$ cat src/rtl/game_timer_pkg.sv
// Shared types and constants for the defuse-game match timer.
package game_timer_pkg;

  localparam int BCD_W   = 4;
  localparam int NDIG    = 6;
  localparam int MOD_DEC = 10;
  localparam int MOD_SIX = 6;

  typedef enum logic [2:0] {
    ST_IDLE    = 3'd0,
    ST_RUN     = 3'd1,
    ST_PAUSED  = 3'd2,
    ST_WON     = 3'd3,
    ST_EXPIRED = 3'd4
  } state_t;

  // Whole seconds represented by the M:SS digits.
  function automatic logic [9:0] bcd_secs(input logic [BCD_W-1:0] m,
                                          input logic [BCD_W-1:0] t,
                                          input logic [BCD_W-1:0] u);
    return 10'(m) * 10'd60 + 10'(t) * 10'd10 + 10'(u);
  endfunction

endpackage

$ cat src/rtl/bcd_digit.sv
// One BCD digit of the timer chain: counts up or down modulo MOD with a
// synchronous load and a carry/borrow output for the next digit.
module bcd_digit
  import game_timer_pkg::*;
#(
  parameter int               MOD     = 10,
  parameter logic [BCD_W-1:0] RST_VAL = '0
) (
  input  logic             clk,
  input  logic             reset,
  input  logic             en,
  input  logic             up,
  input  logic             load,
  input  logic [BCD_W-1:0] load_val,
  output logic [BCD_W-1:0] q,
  output logic             co,
  output logic             at_min,
  output logic             at_max
);

  localparam logic [BCD_W-1:0] MAXV = BCD_W'(MOD - 1);

  assign at_min = (q == '0);
  assign at_max = (q == MAXV);
  assign co     = en & (up ? at_max : at_min);

  always_ff @(posedge clk or posedge reset) begin
    if (reset) begin
      q <= RST_VAL;
    end else if (load) begin
      q <= load_val;
    end else if (en) begin
      if (up) q <= at_max ? '0 : q + 1'b1;
      else    q <= at_min ? MAXV : q - 1'b1;
    end
  end

endmodule

$ cat src/rtl/game_timer.sv
// Match timer: M:SS.mmm BCD chain with pause, penalty seconds, low-time warning
// and registered expiry. Digit index 0 is ms units, 5 is minutes.
module game_timer
  import game_timer_pkg::*;
#(
  parameter int START_MIN   = 2,
  parameter int START_SEC   = 59,
  parameter int COUNT_UP    = 0,
  parameter int PENALTY_SEC = 10,
  parameter int WARN_SEC    = 30
) (
  input  logic             clk,
  input  logic             reset,
  input  logic             start,
  input  logic             pause,
  input  logic             game_won,
  input  logic             penalty,
  input  logic             tick_1ms,
  output logic [BCD_W-1:0] min_unidade,
  output logic [BCD_W-1:0] seg_dezena,
  output logic [BCD_W-1:0] seg_unidade,
  output logic [BCD_W-1:0] ms_decimos,
  output logic             running,
  output logic             time_warn,
  output logic             penalty_busy,
  output logic             time_over,
  output state_t           dbg_state
);

  localparam bit UP        = (COUNT_UP != 0);
  localparam int LIMIT_SEC = START_MIN * 60 + START_SEC;

  localparam logic [BCD_W-1:0] P_MIN = BCD_W'(START_MIN);
  localparam logic [BCD_W-1:0] P_ST  = BCD_W'(START_SEC / 10);
  localparam logic [BCD_W-1:0] P_SU  = BCD_W'(START_SEC % 10);

  localparam logic [NDIG-1:0][BCD_W-1:0] LIMIT_V  = {P_MIN, P_ST, P_SU, 12'h000};
  localparam logic [NDIG-1:0][BCD_W-1:0] PRESET_V = UP ? '0 : {P_MIN, P_ST, P_SU, 12'h999};
  localparam logic [NDIG-1:0][BCD_W-1:0] TERM_V   = UP ? LIMIT_V : '0;

  state_t state_q, state_d;

  logic [NDIG-1:0][BCD_W-1:0] dig;
  logic [NDIG-1:0][BCD_W-1:0] load_val_v;
  logic [NDIG-1:0] en_v, co_v, dig_min, dig_max;
  logic [5:0]      pen_cnt;
  logic [6:0]      pen_sum;
  logic            tick_pend;
  logic            active, restart, pen_step, ms_step;
  logic            tick_term, pen_term, term_evt, load_any;
  logic            ms_zero, warn_cmp, warn_d;
  logic [9:0]      sec_total;

  assign active   = (state_q == ST_RUN) || (state_q == ST_PAUSED);
  assign restart  = start && (((state_q == ST_WON) && !game_won) || (state_q == ST_EXPIRED));
  assign pen_step = active && (pen_cnt != '0) && !game_won;
  // A penalty step owns the seconds digit this cycle; the ms tick waits.
  assign ms_step  = (state_q == ST_RUN) && !game_won && !pen_step && (tick_1ms || tick_pend);

  assign sec_total = bcd_secs(dig[5], dig[4], dig[3]);
  assign ms_zero   = &dig_min[2:0];

  // Terminal detection stops the chain at the limit instead of wrapping.
  always_comb begin
    tick_term = 1'b0;
    pen_term  = 1'b0;
    if (UP) begin
      tick_term = ms_step && (((int'(sec_total) == LIMIT_SEC - 1) && (&dig_max[2:0])) || (&dig_max));
      pen_term  = pen_step && (int'(sec_total) + 1 >= LIMIT_SEC);
    end else begin
      tick_term = ms_step && (&dig_min[5:3]) && (dig[2:0] == 12'h001);
      pen_term  = pen_step && (co_v[5] || ((sec_total == 10'd1) && ms_zero));
    end
  end

  assign term_evt   = tick_term || pen_term;
  assign load_any   = restart || term_evt;
  assign load_val_v = restart ? PRESET_V : TERM_V;
  assign en_v       = {co_v[4], co_v[3], co_v[2] | pen_step, co_v[1], co_v[0], ms_step};

  for (genvar i = 0; i < NDIG; i++) begin : g_dig
    bcd_digit #(
      .MOD     ((i == 4) ? MOD_SIX : MOD_DEC),
      .RST_VAL (PRESET_V[i])
    ) u_digit (
      .clk      (clk),
      .reset    (reset),
      .en       (en_v[i]),
      .up       (UP),
      .load     (load_any),
      .load_val (load_val_v[i]),
      .q        (dig[i]),
      .co       (co_v[i]),
      .at_min   (dig_min[i]),
      .at_max   (dig_max[i])
    );
  end

  always_comb begin
    state_d = state_q;
    case (state_q)
      ST_IDLE: begin
        if (game_won)   state_d = ST_WON;
        else if (start) state_d = ST_RUN;
      end
      ST_RUN: begin
        if (game_won)      state_d = ST_WON;
        else if (term_evt) state_d = ST_EXPIRED;
        else if (pause)    state_d = ST_PAUSED;
      end
      ST_PAUSED: begin
        if (game_won)            state_d = ST_WON;
        else if (term_evt)       state_d = ST_EXPIRED;
        else if (start || pause) state_d = ST_RUN;
      end
      ST_WON:     if (restart) state_d = ST_IDLE;
      ST_EXPIRED: if (restart) state_d = ST_IDLE;
      default:    state_d = ST_IDLE;
    endcase
  end

  always_comb begin
    pen_sum = {1'b0, pen_cnt} - {6'd0, pen_step};
    if (penalty && active) pen_sum = pen_sum + 7'(PENALTY_SEC);
  end

  always_comb begin
    if (UP) warn_cmp = (LIMIT_SEC - int'(sec_total) < WARN_SEC) ||
                       ((LIMIT_SEC - int'(sec_total) == WARN_SEC) && !ms_zero);
    else    warn_cmp = int'(sec_total) < WARN_SEC;
    warn_d = (WARN_SEC != 0) && warn_cmp && (state_d != ST_IDLE) && (state_d != ST_WON);
  end

  always_ff @(posedge clk or posedge reset) begin
    if (reset) begin
      state_q   <= ST_IDLE;
      pen_cnt   <= '0;
      tick_pend <= 1'b0;
      time_over <= 1'b0;
      time_warn <= 1'b0;
    end else begin
      state_q   <= state_d;
      time_over <= (state_d == ST_EXPIRED);
      time_warn <= warn_d;
      if (!active || game_won || term_evt) pen_cnt <= '0;
      else if (pen_sum > 7'd63)            pen_cnt <= 6'd63;
      else                                 pen_cnt <= pen_sum[5:0];
      // One-deep tick buffer: a tick landing on a penalty step is replayed later.
      if ((state_q != ST_RUN) || game_won || term_evt) tick_pend <= 1'b0;
      else if (pen_step)                               tick_pend <= tick_pend | tick_1ms;
      else if (ms_step)                                tick_pend <= tick_pend & tick_1ms;
    end
  end

  assign min_unidade  = dig[5];
  assign seg_dezena   = dig[4];
  assign seg_unidade  = dig[3];
  assign ms_decimos   = dig[2];
  assign running      = (state_q == ST_RUN);
  assign penalty_busy = (pen_cnt != '0);
  assign dbg_state    = state_q;

endmodule

$ cat config.mk
export PLATFORM = ihp-sg13g2
export DESIGN_NAME = game_timer
export DESIGN_NICKNAME = d
export VERILOG_FILES = /design/src/rtl/game_timer_pkg.sv /design/src/rtl/bcd_digit.sv /design/src/rtl/game_timer.sv
export SDC_FILE = /design/constraint.sdc
export NUM_CORES = 1
export LEC_CHECK = 0
export ABC_CLOCK_PERIOD_IN_PS = 4300
export BUFFER_PORTS_ARGS = -buffer_cell sg13g2_buf_4
export CORE_MARGIN = 24
export CORE_UTILIZATION = 55
export CTS_BUF_LIST = sg13g2_buf_16
export CTS_CLUSTER_SIZE = 5
export DETAILED_ROUTE_END_ITERATION = 8
export GPL_TIMING_DRIVEN = 0
export PLACE_DENSITY = 0.8
export RECOVER_POWER = 25
export SLEW_MARGIN = 20
export SYNTH_ARGS = -nofsm -noshare
export SYNTH_HDL_FRONTEND = slang
export SYNTH_HIERARCHICAL = 1
export SYNTH_SLANG_ARGS = --single-unit
$ cat constraint.sdc
create_clock -name clk -period 4.3 [get_ports clk]
set_input_delay 0.86 -clock clk [delete_from_list [all_inputs] [get_ports clk]]
set_output_delay 0.86 -clock clk [all_outputs]
set_load 0.05 [all_outputs]
==> impl_metrics.toml, run 1 <==
[finish]
final_util_pct = 68.60
n_fill_cell = 645
multi_input_area_um2 = 4659
final_common_cell = "inv_1"
fin_cells = 670
nets = 674
mostFrequentLayoutCells = "inv_1, o21ai_1, a21oi_1"
antenna_cells = 0
drive_above_1_share_pct = 10.60
syn_to_final_growth_pct = 20.48
fin_area_um2 = 8519
regArea_um2 = 1715

[critical_path]
cp.required_ns = 4.35
end_kind = "flip-flop"
rr_endpoint = "g_dig[4].u_digit/q[3]"
r2r_cells = 22
crit_path_start = "game_won"
crit_arrival_ns = 4.01
crit_fanout = 8
rr_startpoint = "pen_cnt[1]"
regToRegSetupSlack_ns = 0.49
start_kind = "input port"
path_class = "input port to flip-flop"

[clock_tree]
cts_buffers = 9
clkLatencyLatePin_ns = 0.16
clkTransAtPathRegs_ns = 0.02
cts_setup_buffers = 0
cts_htree_levels = 3
cts.sink_count = 35
cts_tree = "done"
cts.path.max_buffers = 2
clock-root-buffer = "buf_16"

[sta]
hold_viol_final = 0
max_freq_mhz = 252.0
fin_setup_tns_ns = 0
finalMaxSlewViolations = 0
slew_headroom_pct = 79.37
clock_skew_ns = 0.002540
period_share_pct = 92.29
tightest_slew_ns = 0.5172
rsz0062_at_grt = "false"
period_minus_slack_ns = 3.968
setup-violations-final = 0
drv_fanout = 0
holdWs_ns = 0.3898
fin_ws_ns = 0.3317

[synth]
syn_inst = 545
ys_seq_elements = 35
yosysWarnings = 9
synth_ff_type = "dfrbpq_1"
syn_area_per_cell_um2 = 12.97
seq_area_frac_synth_pct = 24.25
syn_area_um2 = 7071
synth_cell_types = 38

[detailed_routing]
wl_per_cell_um = 22.69
vias = 4329
drtAntennaViolNets = 0
via_per_inst = 6.461
wirelength_um = 15200
drt_iter0_drc = 268
dr.pass1.iters = 5
drc = 0

[placement]
placed_cells = 656
place.gp.congestion = 0.5015
hpwlAfterDp_um = 11880
port_buffers = 29
post-place-ws_ns = 0.06767
place_area_um2 = 8087

[power]
power_mw = 1.928
leakagePower_nw = 295.7
ir_worst_vdd_v = 0.003783
p_per_area_nw_per_um2 = 226.3

[floorplan]
die-height_um = 161.4
die-area_um2 = 26050
die_w_um = 161.4
std_cell_rows = 29
start_util_pct = 56.94
io_pins = 30
design.core.area_um2 = 12420
tap_cells = 0

[grt]
grt_usage_pct = 8.125
grt_pass1_vias = 4077
grt_max_degree = 9
grt_first_pass_wirelength_um = 25420
antenna_found_initial = 0
grt_overflow = 0

[status]
outcome = "completed"

[worst_hold_path]
hold_class = "flip-flop to flip-flop"
whs_endpoint = "pen_cnt[4]"
worstHoldPathCells = 2
hold_start = "pen_cnt[4]"

[run]
cap_violations = 0
-- worst max-delay path, stage by stage --
cell	delay, ns
buf_4	0.07
or2_1	0.13
nor2_1	0.10
o21ai_1	0.08
nor2_1	0.25
and2_1	0.24
and2_1	0.19
and2_1	0.11
or2_1	0.14
and2_1	0.20
inv_1	0.12
nor2_2	0.18
and2_1	0.13
a22oi_1	0.17
nand2b_1	0.09
a21o_1	0.08
buf_1	0.11
buf_1	0.18
buf_1	0.12
buf_1	0.17
mux2_1	0.19
a21o_1	0.10
-- kinds of logic after synthesis --
group	after synthesis	share of synthesized area [%]
compound gates	165	24.58
flops	35	24.25
mux	9	2.310
other cells	1	0.1027
buf+inv	69	9.803
simple gates	229	31.36
xor+xnor	37	7.596
-- synth_stat cells, drive strengths merged, types with 11 or more instances --
library cell / number / area share (%)
a21o: 22 / 4.0
a21oi: 52 / 6.7
a221oi: 23 / 4.7
a22oi: 17 / 2.6
and2: 13 / 1.7
buf: 19 / 6.0
dfrbpq: 35 / 24
inv: 50 / 3.8
nand2: 32 / 3.3
nand2b: 23 / 3.3
nand3: 14 / 1.8
nand3b: 11 / 2.0
nor2: 37 / 3.8
nor2b: 20 / 2.7
nor3: 26 / 3.6
nor4: 17 / 3.4
o21ai: 51 / 6.5
or2: 14 / 1.8
xnor2: 16 / 3.3
xor2: 21 / 4.3
-- timing repair --
action	CTS	global route
endpoints found under the setup margin	0	7
hold endpoints to repair	0	0
hold buffers	0	0
gates resized for setup	0	1
-- per-layer routing --
layer | wire, um | part of all wire, % | track usage (%) | vias to the layer above
Metal3 | 5854 | 39 | 10.75 | 241
Metal4 | 1074 | 7.1 | 0.1904 | 0
Metal2 | 8270 | 54 | 23.02 | 1911
Metal5 | 0 | 0 | 0 | -
Metal1 | - | - | - | 2177
-- state kept, by name, summed over array words and instances (netlist names) --
signal,cells
dbg_state,3
g_dig.u_digit/q,24
tick_pend,1
pen_cnt,6
time_warn,1
-- worst max-delay path by stage --
stage,end,slack [ns],depth (start not counted)
6_report,g_dig[4].u_digit/q[3],0.33,22
5_1_grt,g_dig[2].u_digit/q[3],0.03,23
4_1_cts,g_dig[4].u_digit/q[3],0.22,22
3_5_place_dp,g_dig[4].u_digit/q[3],0.07,22
3_3_place_gp,g_dig[4].u_digit/q[3],-0.22,19
2_1_floorplan,g_dig[4].u_digit/q[3],0.69,18
-- report_power, final --
part	internal, mW	switching [mW]
combinational	0.386	0.551
clock	0.307	0.124
sequential	0.507	0.0526
-- cell type report --
cell class / count / area share, %
multi-input cells: 440 / 54.70
flip-flops and latches: 35 / 20.13
clock inverters: 5 / 0.3195
inverters: 50 / 3.195
tie cells: 47 / 4.004
clock buffers: 9 / 4.792
repair buffers: 65 / 7.923
plain buffers: 19 / 4.941
No activity file was read; power rests on OpenSTA's default activity.
==> run 2: changes to the inputs <==
Settings changed: ABC_AREA set to 1, GPL_ROUTABILITY_DRIVEN set to 1, PLACE_DENSITY 0.8 to 0.81.
==> run 2 against run 1 <==
Sequential power grew 30%; via count is 15% lower; critical path type unchanged; highest routed layer is now Metal5; count of clock-buffer cells in the layout unchanged; register-to-register slack better by 0.11 ns; maximum frequency up 2.6%.
==> impl_metrics.toml, run 2 <==
[clock_tree]
cts.sink_count = 35
cts.path.max_buffers = 2
cts_setup_buffers = 0
ctsHoldBuffers = 0
clkTransAtPathRegs_ns = 0.02
cts_resized = 0
cts_htree_levels = 3
clkLatencyLatePin_ns = 0.16
clock-root-buffer = "buf_16"
cts_tree = "done"
cts_buffers = 9

[finish]
drive_above_1_share_pct = 12.21
mostFrequentLayoutCells = "nand2_1, inv_1, nor2_1"
antenna_cells = 0
multi_input_area_um2 = 3808
nets = 643
regArea_um2 = 1715
n_fill_cell = 578
final_common_cell = "nand2_1"
syn_to_final_growth_pct = 19.56
regMostFlops = "g_dig.u_digit/q"
largest_reg_flops = 24

[floorplan]
die-area_um2 = 23460
io_pins = 30
tap_cells = 0
std_cell_rows = 27
start_util_pct = 56.71
die-height_um = 153.2
design.core.area_um2 = 10730
die_w_um = 153.2

[power]
power_mw = 2.639
p_per_area_nw_per_um2 = 362.8
ir_worst_vdd_v = 0.009046
leakagePower_nw = 254.2

[detailed_routing]
vias = 3680
metal2_length_um = 6899
dr.pass1.iters = 4
via_per_inst = 5.759
metal4_length_um = 652
dr_wl_metal3_um = 4813
drc = 0
wl_per_cell_um = 19.36
drtAntennaViolNets = 0
drt_iter0_drc = 245
wirelength_um = 12370

[grt]
grtUsagemetal2_pct = 21.14
grt_max_degree = 9
grt_usage_pct = 7.398
grt_first_pass_wirelength_um = 20740
grt.busiest_layer = "Metal2"
grtUsagemetal3_pct = 9.804
antenna_found_initial = 0
grt_overflow = 0
grt_pass1_vias = 3442
grt_util_metal4_pct = 0

[critical_path]
critPathMaxStageDelay_ns = 0.39
crit_path_top_delay_cell = "nor4_1"
regToRegSetupSlack_ns = 0.60
crit_arrival_ns = 3.91
cp_num_cells = 26
endpoint = "g_dig[5].u_digit/q[2]"
rr_startpoint = "pen_cnt[1]"
crit_buf_inv = 5
cpMostUsedCell = "nand2_1"
cp.required_ns = 4.34
path_delay_family = "simple AND/OR/NAND/NOR gates"
rr_endpoint = "g_dig[5].u_digit/q[2]"
r2r_cells = 26
start_kind = "input port"
end_kind = "flip-flop"
crit_path_start = "tick_1ms"
crit_fanout = 8
path_class = "input port to flip-flop"

[sta]
setup-violations-final = 0
period_share_pct = 89.92
hold_viol_final = 0
fin_setup_tns_ns = 0
clock_skew_ns = 0.001730
holdWs_ns = 0.2986
period_minus_slack_ns = 3.867
tightest_slew_ns = 0.4712
fin_ws_ns = 0.4333
finalMaxSlewViolations = 0
drv_fanout = 0
slew_headroom_pct = 81.21
max_freq_mhz = 258.6
rsz0062_at_grt = "false"

[status]
outcome = "completed"

[worst_hold_path]
hold_class = "flip-flop to flip-flop"
hold_start = "g_dig[5].u_digit/q[3]"

[run]
cap_violations = 0

[placement]
post-place-ws_ns = 0.2874
place.gp.congestion = 0.4830
hpwlAfterDp_um = 9732
port_buffers = 29

[synth]
syn_area_per_cell_um2 = 11.08
yosysWarnings = 9
syn_inst = 549
syn_area_um2 = 6084
## run 2: per-layer routing
metal	vias up	share of wire [%]
Metal1	1930	-
Metal2	1608	56
Metal3	138	39
Metal4	4	5.3
Metal5	-	0.065
## run 2: report_power, final
group / internal (mW) / switching [mW]
combinational: 0.553 / 0.932
clock: 0.307 / 0.122
sequential: 0.616 / 0.109
## run 2: metrics by stage
| step | area (um2) | std cells | utilization (%) |
|---|---|---|---|
| floorplan | 6301 | 579 | - |
| global placement | 6722 | 608 | 62.66 |
| detailed placement | 6846 | 625 | 63.81 |
| CTS | 7281 | 639 | 67.87 |
| global route | 7274 | 639 | 67.80 |
| finish | 7274 | 639 | 67.80 |
## run 2: cell type report
class | count | share of cell area [%]
Multi-Input combinational cell | 418 | 52.36
Tie cell | 31 | 3.093
Sequential cell | 35 | 23.57
Clock inverter | 5 | 0.3742
Inverter | 94 | 7.508
Clock buffer | 9 | 5.612
Timing Repair Buffer | 46 | 7.383
Buffer | 1 | 0.09978
## run 2: worst min path at each step
stage	to	slack (ns)	depth (start not counted)
after CTS	g_dig[5].u_digit/q[3]	0.30	2
after global placement	tick_pend	0.32	2
after floorplan	tick_pend	0.30	2
after detailed placement	g_dig[5].u_digit/q[3]	0.29	2
final	g_dig[5].u_digit/q[3]	0.30	2
after global routing	g_dig[5].u_digit/q[3]	0.34	2
## run 2: tightest hold or removal path, delay by kind of cell (launching register included)
| kind | cells | cell delay, ns |
|---|---|---|
| DFF | 1 | 0.17 |
| and+or+nand+nor | 2 | 0.09 |
